<file path="config.mk">
export PLATFORM = ihp-sg13g2
export DESIGN_NAME = vga_timing_controller
export DESIGN_NICKNAME = d
export VERILOG_FILES = /design/src/rtl/vga_timing_pkg.sv /design/src/rtl/vga_mode_rom.sv /design/src/rtl/vga_timing_controller.sv
export SDC_FILE = /design/constraint.sdc
export NUM_CORES = 1
export LEC_CHECK = 0
export BUFFER_PORTS_ARGS = -buffer_cell sg13g2_buf_2
export CAP_MARGIN = 20
export CORE_MARGIN = 17
export CORE_UTILIZATION = 58
export CTS_CLUSTER_DIAMETER = 150
export CTS_CLUSTER_SIZE = 8
export DETAILED_ROUTE_END_ITERATION = 12
export GPL_ROUTABILITY_DRIVEN = 0
export GPL_TIMING_DRIVEN = 1
export PLACE_DENSITY_LB_ADDON = 0.08
export SLEW_MARGIN = 15
export SYNTH_ARGS = -nofsm -noshare
export SYNTH_HDL_FRONTEND = slang
export SYNTH_SLANG_ARGS = --single-unit
</file>
<file path="constraint.sdc">
create_clock -name clock -period 2.7 [get_ports clock]
set_clock_uncertainty 0.1 [all_clocks]
set_input_delay 0.405 -clock clock [delete_from_list [all_inputs] [get_ports clock]]
set_output_delay 0.405 -clock clock [all_outputs]
set_load 0.01 [all_outputs]
</file>
<file path="src/rtl/vga_timing_pkg.sv">
// vga_timing_pkg: mode table constants, config register indices and the
// controller state enumeration shared by the VGA timing controller files.
package vga_timing_pkg;

  localparam int NUM_PARAMS = 8;

  // cfg_addr register map
  localparam logic [2:0] ADDR_HSYNC   = 3'd0;
  localparam logic [2:0] ADDR_HBACK   = 3'd1;
  localparam logic [2:0] ADDR_HACTIVE = 3'd2;
  localparam logic [2:0] ADDR_HFRONT  = 3'd3;
  localparam logic [2:0] ADDR_VSYNC   = 3'd4;
  localparam logic [2:0] ADDR_VBACK   = 3'd5;
  localparam logic [2:0] ADDR_VACTIVE = 3'd6;
  localparam logic [2:0] ADDR_VFRONT  = 3'd7;

  // mode 0: 640x480
  localparam int MODE0_HSYNC   = 96;
  localparam int MODE0_HBACK   = 48;
  localparam int MODE0_HACTIVE = 640;
  localparam int MODE0_HFRONT  = 16;
  localparam int MODE0_VSYNC   = 2;
  localparam int MODE0_VBACK   = 33;
  localparam int MODE0_VACTIVE = 480;
  localparam int MODE0_VFRONT  = 10;

  // mode 1: short frames for simulation
  localparam int MODE1_HSYNC   = 3;
  localparam int MODE1_HBACK   = 2;
  localparam int MODE1_HACTIVE = 6;
  localparam int MODE1_HFRONT  = 2;
  localparam int MODE1_VSYNC   = 3;
  localparam int MODE1_VBACK   = 2;
  localparam int MODE1_VACTIVE = 6;
  localparam int MODE1_VFRONT  = 2;

  typedef enum logic [1:0] {
    ST_OFF,
    ST_PRIME,
    ST_RUN,
    ST_DRAIN
  } state_t;

  // Timing value for one register of one mode.
  function automatic int mode_param(input logic mode, input logic [2:0] idx);
    int v;
    case (idx)
      ADDR_HSYNC:   v = mode ? MODE1_HSYNC   : MODE0_HSYNC;
      ADDR_HBACK:   v = mode ? MODE1_HBACK   : MODE0_HBACK;
      ADDR_HACTIVE: v = mode ? MODE1_HACTIVE : MODE0_HACTIVE;
      ADDR_HFRONT:  v = mode ? MODE1_HFRONT  : MODE0_HFRONT;
      ADDR_VSYNC:   v = mode ? MODE1_VSYNC   : MODE0_VSYNC;
      ADDR_VBACK:   v = mode ? MODE1_VBACK   : MODE0_VBACK;
      ADDR_VACTIVE: v = mode ? MODE1_VACTIVE : MODE0_VACTIVE;
      default:      v = mode ? MODE1_VFRONT  : MODE0_VFRONT;
    endcase
    return v;
  endfunction

  // Sync and active-video lengths may never be written as zero.
  function automatic logic needs_nonzero(input logic [2:0] idx);
    return (idx == ADDR_HSYNC) || (idx == ADDR_HACTIVE) ||
           (idx == ADDR_VSYNC) || (idx == ADDR_VACTIVE);
  endfunction

endpackage

</file>
<file path="src/rtl/vga_mode_rom.sv">
// vga_mode_rom: combinational mode table, one RES-wide value per timing
// register, indexed by the cfg_addr register map.
module vga_mode_rom
  import vga_timing_pkg::*;
#(
  parameter int RES = 10
) (
  input  logic                             mode_sel,
  output logic [NUM_PARAMS-1:0][RES-1:0]   params
);

  // table lookup for every register of the selected mode
  always_comb begin
    params = '0;
    for (int i = 0; i < NUM_PARAMS; i++) begin
      params[i] = RES'(mode_param(mode_sel, 3'(i)));
    end
  end

endmodule

</file>
<file path="src/rtl/vga_timing_controller.sv">
// vga_timing_controller: holds a shadow and an active timing set, restarts
// the sync modules (2-cycle sync_rst) whenever a new timing set is applied,
// and only swaps timing at frame boundaries.
// Optional runtime register writes are enabled by defining VGA_CFG_WRITE_EN.
module vga_timing_controller
  import vga_timing_pkg::*;
#(
  parameter int RES = 10
) (
  input  logic           clock,
  input  logic           reset,
  input  logic           enable,
  input  logic           mode_sel,
  input  logic           LineEnd,
  input  logic           cfg_wr,
  input  logic [2:0]     cfg_addr,
  input  logic [RES-1:0] cfg_data,
  output logic [RES-1:0] hSynchPulse,
  output logic [RES-1:0] hBackPorch,
  output logic [RES-1:0] hActiveVideo,
  output logic [RES-1:0] hFrontPorch,
  output logic [RES-1:0] vSynchPulse,
  output logic [RES-1:0] vBackPorch,
  output logic [RES-1:0] vActiveVideo,
  output logic [RES-1:0] vFrontPorch,
  output logic           pixel_en,
  output logic           sync_rst,
  output logic           frame_tick,
  output logic           running,
  output logic           cfg_err
);

  typedef logic [NUM_PARAMS-1:0][RES-1:0] pset_t;

  state_t         state, state_nxt;
  pset_t          shadow, shadow_nxt, active;
  pset_t          rom_params, reset_params;
  logic           load;
  logic           mode_q, mode_chg;
  logic           wr_ok, wr_rej;
  logic           pending;
  logic           prime_cnt, pix_phase;
  logic           le_q, le_edge, count_en, wrap;
  logic [RES+1:0] vtotal, last_line, line_cnt;

  vga_mode_rom #(.RES(RES)) u_rom (
    .mode_sel (mode_sel),
    .params   (rom_params)
  );

  // Constant mode 0 set used as the reset value of both timing sets.
  vga_mode_rom #(.RES(RES)) u_rom_reset (
    .mode_sel (1'b0),
    .params   (reset_params)
  );

  assign mode_chg = mode_sel != mode_q;

`ifdef VGA_CFG_WRITE_EN
  // A mode change in the same cycle takes precedence and drops the write.
  assign wr_rej = cfg_wr && !mode_chg && needs_nonzero(cfg_addr) && (cfg_data == '0);
  assign wr_ok  = cfg_wr && !mode_chg && !wr_rej;

  // sticky illegal-write flag, cleared only by reset
  always_ff @(posedge clock or negedge reset) begin
    if (!reset)      cfg_err <= 1'b0;
    else if (wr_rej) cfg_err <= 1'b1;
  end
`else
  logic unused_cfg;
  assign unused_cfg = ^{cfg_wr, cfg_addr, cfg_data};
  assign wr_rej     = 1'b0;
  assign wr_ok      = 1'b0;
  assign cfg_err    = 1'b0;
`endif

  // next shadow set: mode reload overrides any register write
  always_comb begin
    shadow_nxt = shadow;
    if (mode_chg)   shadow_nxt = rom_params;
    else if (wr_ok) shadow_nxt[cfg_addr] = cfg_data;
  end

  // shadow always tracks writes; active only updates on a restart
  always_ff @(posedge clock or negedge reset) begin
    if (!reset) begin
      shadow <= reset_params;
      active <= reset_params;
    end else begin
      shadow <= shadow_nxt;
      if (load) active <= shadow_nxt;
    end
  end

  // pending marks a shadow set that differs from what the sync modules run
  always_ff @(posedge clock or negedge reset) begin
    if (!reset) begin
      mode_q  <= 1'b0;
      pending <= 1'b0;
    end else begin
      mode_q <= mode_sel;
      if (load)                   pending <= 1'b0;
      else if (mode_chg || wr_ok) pending <= 1'b1;
    end
  end

  // state register
  always_ff @(posedge clock or negedge reset) begin
    if (!reset) state <= ST_OFF;
    else        state <= state_nxt;
  end

  // next-state logic; load copies the (same-cycle updated) shadow to active
  always_comb begin
    state_nxt = state;
    load      = 1'b0;
    case (state)
      ST_OFF: begin
        if (enable) begin
          state_nxt = ST_PRIME;
          load      = 1'b1;
        end
      end
      ST_PRIME: begin
        if (prime_cnt) state_nxt = ST_RUN;
      end
      ST_RUN: begin
        if (pending || !enable) state_nxt = ST_DRAIN;
      end
      ST_DRAIN: begin
        // re-enable with nothing new to apply simply resumes running
        if (enable && !pending) begin
          state_nxt = ST_RUN;
        end else if (frame_tick) begin
          if (enable) begin
            state_nxt = ST_PRIME;
            load      = 1'b1;
          end else begin
            state_nxt = ST_OFF;
          end
        end
      end
      default: state_nxt = ST_OFF;
    endcase
  end

  assign running  = (state == ST_RUN) || (state == ST_DRAIN);
  assign sync_rst = (state == ST_OFF) || (state == ST_PRIME);
  assign pixel_en = running && pix_phase;

  // prime length counter and divide-by-2 pixel enable (1 on first RUN cycle)
  always_ff @(posedge clock or negedge reset) begin
    if (!reset) begin
      prime_cnt <= 1'b0;
      pix_phase <= 1'b1;
    end else begin
      prime_cnt <= (state == ST_PRIME) ? ~prime_cnt : 1'b0;
      pix_phase <= running ? ~pix_phase : 1'b1;
    end
  end

  assign vtotal    = {2'b00, active[ADDR_VSYNC]}   + {2'b00, active[ADDR_VBACK]} +
                     {2'b00, active[ADDR_VACTIVE]} + {2'b00, active[ADDR_VFRONT]};
  assign last_line = vtotal - (RES+2)'(1);
  assign le_edge   = LineEnd && !le_q;
  // lines only count while running and not leaving the running states, so an
  // edge in the restart cycle is dropped and PRIME starts from line 0
  assign count_en  = running && ((state_nxt == ST_RUN) || (state_nxt == ST_DRAIN));
  assign wrap      = le_edge && (line_cnt == last_line);

  // line counter and frame boundary pulse
  always_ff @(posedge clock or negedge reset) begin
    if (!reset) begin
      le_q       <= 1'b0;
      line_cnt   <= '0;
      frame_tick <= 1'b0;
    end else begin
      le_q       <= LineEnd;
      frame_tick <= count_en && wrap;
      if (!count_en)    line_cnt <= '0;
      else if (le_edge) line_cnt <= wrap ? '0 : line_cnt + (RES+2)'(1);
    end
  end

  assign hSynchPulse  = active[ADDR_HSYNC];
  assign hBackPorch   = active[ADDR_HBACK];
  assign hActiveVideo = active[ADDR_HACTIVE];
  assign hFrontPorch  = active[ADDR_HFRONT];
  assign vSynchPulse  = active[ADDR_VSYNC];
  assign vBackPorch   = active[ADDR_VBACK];
  assign vActiveVideo = active[ADDR_VACTIVE];
  assign vFrontPorch  = active[ADDR_VFRONT];

endmodule
</file>
==> flow_metrics.py, run 1 <==
metrics = {
    "cts": {
        "cts_tree": "done",
        "clkSlewWorstSetupHoldPaths_ns": 0.03,
        "cts_root_buffer": "buf_8",
        "cts_hold_buf": 0,
        "clock-sinks": 180,
        "cts_max_path_buffers": 3,
        "clock_latency_ns": 0.37,
        "cts_max_level": 5,
        "numCtsBuffers": 49,
    },
    "worst_setup_path": {
        "slowest_stage": "nor4_2",
        "slowest_delay_ns": 0.23,
        "criticalPathCategory": "register to register",
        "crit_chain": "nand2b_1 > xnor2_1 > xnor2_1 > o21ai_1 > a22oi_1 > nor4_2 > a221oi_1 > buf_2 > or3_2 > nand4_1 > nand3b_1 > buf_1 > nor4_1 > and2_1",
        "crit_arrival_ns": 2.76,
        "path_max_fanout": 5,
        "setup.worst_path.start_class": "register",
        "end_kind": "register",
        "critical_path.most_common_cell": "xnor2_1",
        "worstPathRequired_ns": 2.85,
        "reg2reg_from": "vBackPorch[1]",
        "crit_path_start": "vBackPorch[1]",
    },
    "sta": {
        "final-setup-viol-count": 0,
        "final_max_slew_viol_count": 0,
        "fmaxAchievable_mhz": 383.1,
        "fin_tns_setup_ns": 0,
        "hold_viol_final": 0,
        "worst_pin_slew_ns": 0.3513,
        "fanout_violations": 1,
        "finalCritPeriodShare_pct": 96.68,
        "rsz0062_at_grt": "true",
        "relSlewSlack_pct": 85.99,
        "fin_crit_ns": 2.610,
    },
    "power_and_ir_drop": {
        "powerDensity_mw_per_mm2": 348.2,
        "p_sw_w": 0.001003,
        "peakVddDrop_mv": 5.754,
        "leakage_nw": 640.4,
        "p_total_w": 0.006561,
        "clkPwrFrac_pct": 39.8,
        "power_frac_comb_pct": 3.6,
        "intPower_w": 0.005558,
        "seqPwrFrac_pct": 56.6,
        "sw_frac_of_total_pct": 15.29,
    },
    "synth": {
        "syn_area_sq_mm": 0.01594,
        "synthFlopType": "dfrbpq_1",
        "ys_ff_latch": 180,
        "synth_seq_area_share_pct": 55.30,
        "synthCells": 830,
        "yosys_warnings": 1,
        "synth.distinct_cells": 33,
        "syn_nets": 849,
        "synth_area_per_cell_sq_um": 19.21,
    },
    "floorplanning": {
        "die_w_um": 199.8,
        "die_h_um": 199.8,
        "io_pins": 104,
        "nWellTaps": 0,
        "die_area_sq_mm": 0.03992,
        "fp.coreArea_sq_mm": 0.02684,
        "start_util_pct": 59.41,
        "rows": 43,
    },
    "finish": {
        "layout-drive-gt1-share_pct": 16.65,
        "num-fill-cells": 1172,
        "area_delta_synth_final_pct": 18.17,
        "antenna_cells": 0,
        "layout.nets": 1054,
    },
    "global_route": {
        "gr-total-overflow": 0,
        "grt.busiest_layer": "Metal2",
        "antenna_found_initial": 0,
        "metal4_usage_pct": 0.1677,
        "first_global_vias": 6738,
        "globalRouteTotalUtil_pct": 8.979,
        "grt_max_degree": 17,
        "gr-usage-metal2_pct": 22.84,
        "grt_pass1_wl_mm": 42.73,
        "metal3_usage_pct": 13.89,
    },
    "drt": {
        "first_iter_violations": 346,
        "drc_errors": 0,
        "dr_total_vias": 6504,
        "routedWlPerCell_um": 25.78,
        "viasPerCell": 6.224,
        "drt-total-wl_mm": 26.94,
        "first_pass_iters": 4,
        "ant_nets": 0,
    },
    "placement": {
        "io_buffers": 88,
        "dp_hpwl_mm": 19.70,
    },
    "run": {
        "cap_violations": 0,
    },
    "min_path": {
        "hold_path.class": "input pin to register",
        "hp-start": "LineEnd",
    },
    "outcome": {
        "failed_checks": "fanout limit",
        "outcome": "finished, violations left",
    },
}
worst paths after layout:
path / slack [ns] / depth (start not counted) / to
max in group asynchronous: 1.56 / 4 / shadow[5]
min in group asynchronous: 0.23 / 1 / vActiveVideo[6]
worst max register to register: 0.09 / 14 / frame_tick
worst min register to register: 0.15 / 1 / pix_phase
worst min-delay path: 0.04 / 1 / le_q
worst max-delay path: 0.09 / 14 / frame_tick
flip-flops by register name, summed over array words and instances, names as in the netlist:
register	count
vActiveVideo	10
pending	1
vBackPorch	10
shadow	80
pix_phase	1
state	2
line_cnt	12
prime_cnt	1
hSynchPulse	10
hFrontPorch	10
vSynchPulse	10
mode_q	1
vFrontPorch	10
hBackPorch	10
hActiveVideo	10
frame_tick	1
le_q	1
cell type report:
cell class	count	area [sq um]	area share, %
sequential	180	8825	46.84
multi-input combinational	566	6588	34.96
timing repair buffer	202	1662	8.820
clock buffer	49	1504	7.983
inverter	35	190.5	1.011
clock inverter	12	65.32	0.3467
tie	1	7.258	0.03852
synthesized netlist by cell type, drive strengths merged, types with 3 or more instances:
cell type | count | area, sq um
a221oi | 8 | 116.1
nand3 | 16 | 145.2
nand3b | 3 | 38.10
or2 | 9 | 81.65
dfrbpq | 180 | 8818
a21o | 34 | 431.8
nand2b | 36 | 326.6
or4 | 6 | 87.09
nor3 | 30 | 359.3
xnor2 | 39 | 566.1
buf | 48 | 391.9
nor4 | 10 | 130.6
nand2 | 41 | 297.6
a21oi | 25 | 226.8
and2 | 67 | 607.8
nor2b | 31 | 281.2
o21ai | 42 | 381.0
mux2 | 83 | 1506
inv | 35 | 190.5
or3 | 9 | 116.1
and3 | 10 | 127.0
xor2 | 19 | 275.8
a22oi | 12 | 130.2
nand4 | 8 | 87.09
nor2 | 26 | 188.7
per-stage QoR:
| step | setup slack, ns | utilization (%) | instances | instance area, sq um | hold WS (ns) |
|---|---|---|---|---|---|
| after floorplan | 0.3721 | - | 830 | 15940 | 0.1437 |
| after global placement | 0.06070 | 63.24 | 953 | 16970 | 0.1338 |
| after detailed placement | -0.03798 | 63.24 | 953 | 16970 | 0.1470 |
| after CTS | 0.009609 | 69.15 | 1016 | 18560 | 0.01591 |
| after global routing | -0.06702 | 70.21 | 1045 | 18840 | 0.01177 |
| final | 0.08955 | 70.21 | 1045 | 18840 | 0.03843 |
repair_timing:
action                                  4_1_cts  5_1_grt
endpoints found under the setup margin        9       13
setup buffers                                 2       29
pin swaps                                     1       29
gates resized for setup                       0       15
logic make-up (layout without fill, tap and decap cells):
family	count (synthesis)	count (layout)	synth area share, %
xor+xnor	58	58	5.280
compound gates	121	121	8.065
other cells	1	1	0.04552
simple gates	304	304	18.21
buf+inv	83	298	3.653
mux	83	83	9.445
flops	180	180	55.30
cell usage in the layout, fill, tap and decap left out, types with 12 or more instances in the layout:
cell,netlist,layout
a21o_1,34,34
a21oi_1,25,25
a22oi_1,12,12
and2_1,67,67
buf_1,41,102
buf_16,0,16
buf_2,3,99
buf_8,1,34
dfrbpq_1,180,176
inv_1,35,47
mux2_1,83,83
nand2_1,41,41
nand2b_1,36,36
nand3_1,16,16
nor2_1,26,25
nor2b_1,31,31
nor3_1,18,16
nor3_2,12,14
o21ai_1,42,42
xnor2_1,39,39
xor2_1,19,19
critical path: cells and delay by family (launching register included):
family	cells	cell delay, ns
AO/OA/AOI/OAI	3	0.57
XOR/XNOR	2	0.32
buffers and inverters	2	0.23
flip-flops	1	0.20
AND/OR/NAND/NOR	7	1.08
per-layer routing:
metal | vias up | wire length (um)
Metal5 | - | 0
Metal4 | 0 | 828
Metal3 | 143 | 11430
Metal2 | 2957 | 14680
Metal1 | 3404 | -
power groups by stage:
stage / clock (W) / sequential (W) / combinational, W
6_report: 0.00261 / 0.00371 / 0.000237
5_1_grt: 0.00275 / 0.00372 / 0.000263
4_1_cts: 0.00264 / 0.00371 / 0.000237
3_5_place_dp: 0 / 0.00374 / 0.000235
3_3_place_gp: 0 / 0.00374 / 0.000226
2_1_floorplan: 0 / 0.00373 / 0.000161
Power figures use the tool's default switching activity.
==> inputs of run 2 (changes only) <==
- SETUP_SLACK_MARGIN: default -> 0.5
==> flow_metrics.py, run 2 (synthesized netlist as in run 1, its figures left out) <==
metrics = {
    "power_and_ir_drop": {
        "power_frac_comb_pct": 3.6,
        "p_total_w": 0.006577,
        "leakage_nw": 626.5,
        "clkPwrFrac_pct": 39.9,
        "p_sw_w": 0.001014,
        "peakVddDrop_mv": 6.249,
        "powerDensity_mw_per_mm2": 343.6,
        "intPower_w": 0.005562,
        "seqPwrFrac_pct": 56.5,
        "sw_frac_of_total_pct": 15.42,
    },
    "finish": {
        "reg_top3": "shadow x80, line_cnt x12",
        "antenna_cells": 0,
        "layout.nets": 1081,
        "multi_input_area_sq_mm": 0.006672,
        "num-fill-cells": 1144,
        "layout-drive-gt1-share_pct": 18.47,
        "seq_area_sq_mm": 0.008829,
        "area_delta_synth_final_pct": 20.04,
        "layout_commonest_cell": "dfrbpq_1",
        "finish.instance_area_sq_mm": 0.01914,
        "mostFrequentLayoutCells": "dfrbpq_1 (174), buf_1 (124), buf_2 (103), mux2_1 (83), and2_1 (67)",
        "largest_register_ffs": 80,
        "regMostFlops": "shadow",
    },
    "drt": {
        "viasPerCell": 6.268,
        "dr_total_vias": 6719,
        "first_iter_violations": 424,
        "drc_errors": 0,
        "drt-total-wl_mm": 28.04,
        "ant_nets": 0,
        "first_pass_iters": 6,
        "routedWlPerCell_um": 26.16,
    },
    "global_route": {
        "gr-total-overflow": 0,
        "grt_pass1_wl_mm": 44.86,
        "grt.busiest_layer": "Metal2",
        "antenna_found_initial": 0,
        "metal3_usage_pct": 14.01,
        "metal4_usage_pct": 0.4249,
        "first_global_vias": 7034,
        "gr-usage-metal2_pct": 24.64,
        "grt_max_degree": 17,
        "globalRouteTotalUtil_pct": 9.463,
    },
    "floorplanning": {
        "io_pins": 104,
        "die_w_um": 199.8,
        "die_h_um": 199.8,
        "rows": 43,
        "die_area_sq_mm": 0.03992,
        "start_util_pct": 59.41,
        "fp.coreArea_sq_mm": 0.02684,
        "nWellTaps": 0,
    },
    "sta": {
        "finalCritPeriodShare_pct": 91.95,
        "rsz0062_at_grt": "true",
        "fin_tns_setup_ns": 0,
        "relSlewSlack_pct": 85.60,
        "setup_slack_ns": 0.2173,
        "final_max_slew_viol_count": 0,
        "fmaxAchievable_mhz": 402.8,
        "worst_pin_slew_ns": 0.3611,
        "fin_crit_ns": 2.483,
        "fanout_violations": 1,
        "hold_viol_final": 0,
        "final-setup-viol-count": 0,
    },
    "worst_setup_path": {
        "crit_path_start": "vSynchPulse[2]",
        "path_max_fanout": 5,
        "end_kind": "register",
        "setup.worst_path.start_class": "register",
        "reg2reg_from": "vSynchPulse[2]",
        "criticalPathCategory": "register to register",
        "worstPathRequired_ns": 2.85,
        "crit_arrival_ns": 2.64,
        "reg2reg_slack_ns": 0.22,
    },
    "outcome": {
        "failed_checks": "fanout limit",
        "outcome": "finished, violations left",
    },
    "run": {
        "cap_violations": 0,
    },
    "min_path": {
        "hold_path.class": "input pin to register",
        "hp-start": "LineEnd",
    },
    "cts": {
        "clkSlewWorstSetupHoldPaths_ns": 0.03,
        "cts_max_path_buffers": 3,
        "cts_tree": "done",
        "clock-sinks": 180,
        "cts_root_buffer": "buf_8",
        "cts_hold_buf": 0,
        "cts_max_level": 5,
        "clock_latency_ns": 0.38,
        "numCtsBuffers": 49,
    },
    "placement": {
        "placedInstanceArea_sq_mm": 0.01695,
        "io_buffers": 88,
        "dp_hpwl_mm": 19.88,
        "dp_slack_ns": 0.09717,
    },
}
-- run 2: cell types whose count changed in the layout (fill, tap and decap cells not counted), moves of 3 or more --
cell     delta
buf_1      +22
a21oi_1     -7
a21oi_2     +7
buf_2       +4
nor2b_1     -3
nor2b_2     +3
-- run 2: metal layers --
layer	routed length [um]	up-vias
Metal1	-	3445
Metal2	15560	3086
Metal3	11370	188
Metal4	1105	0
Metal5	0	-
-- run 2: layout make-up --
class / count / area share [%]
flip-flops and latches: 180 / 46.13
multi-input cells: 566 / 34.86
repair buffers: 229 / 9.783
clock buffers: 49 / 7.859
inverters: 35 / 0.9954
clock inverters: 12 / 0.3413
tie cells: 1 / 0.03792
-- run 2: repair_timing --
action | 4_1_cts | 5_1_grt
setup buffers | 52 | 11
pin swaps | 44 | 14
gates resized for setup | 25 | 7
endpoints found under the setup margin | 13 | 13
-- run 2: worst max-delay path: stages, from the launching register on --
cell      delay, ns
dfrbpq_2       0.20
o21ai_1        0.11
buf_2          0.13
and3_1         0.15
nor2_2         0.05
or3_1          0.19
a221oi_1       0.18
buf_2          0.16
buf_1          0.09
or4_1          0.09
and3_1         0.13
o21ai_1        0.06
a221oi_1       0.20
nand4_1        0.20
nor3_2         0.16
buf_2          0.14
nor3_2         0.04
-- run 2: power groups by stage --
stage / Sequential [W] / Combinational [W] / Clock, W
floorplan: 0.00373 / 0.000166 / 0
global placement: 0.00374 / 0.000228 / 0
detailed placement: 0.00374 / 0.000239 / 0
CTS: 0.00371 / 0.000240 / 0.00265
global route: 0.00372 / 0.000264 / 0.00276
finish: 0.00371 / 0.000238 / 0.00263
-- run 2: path summary, 6_finish.rpt --
check	endpoint	cells after the start
min in group asynchronous	hBackPorch[3]	2
max in group asynchronous	vFrontPorch[6]	5
worst max-delay path	line_cnt[9]	16
worst min-delay path	le_q	1
worst min register to register	pix_phase	1
worst max register to register	line_cnt[9]	16
-- run 2: through the flow --
step,hold WS [ns],utilization [%],cells
final,0.04023,71.32,1072
after global routing,0.01325,71.32,1072
after CTS,0.02020,70.90,1061
after detailed placement,0.1390,63.14,948
after global placement,0.1336,63.14,948
after floorplan,0.1437,-,830
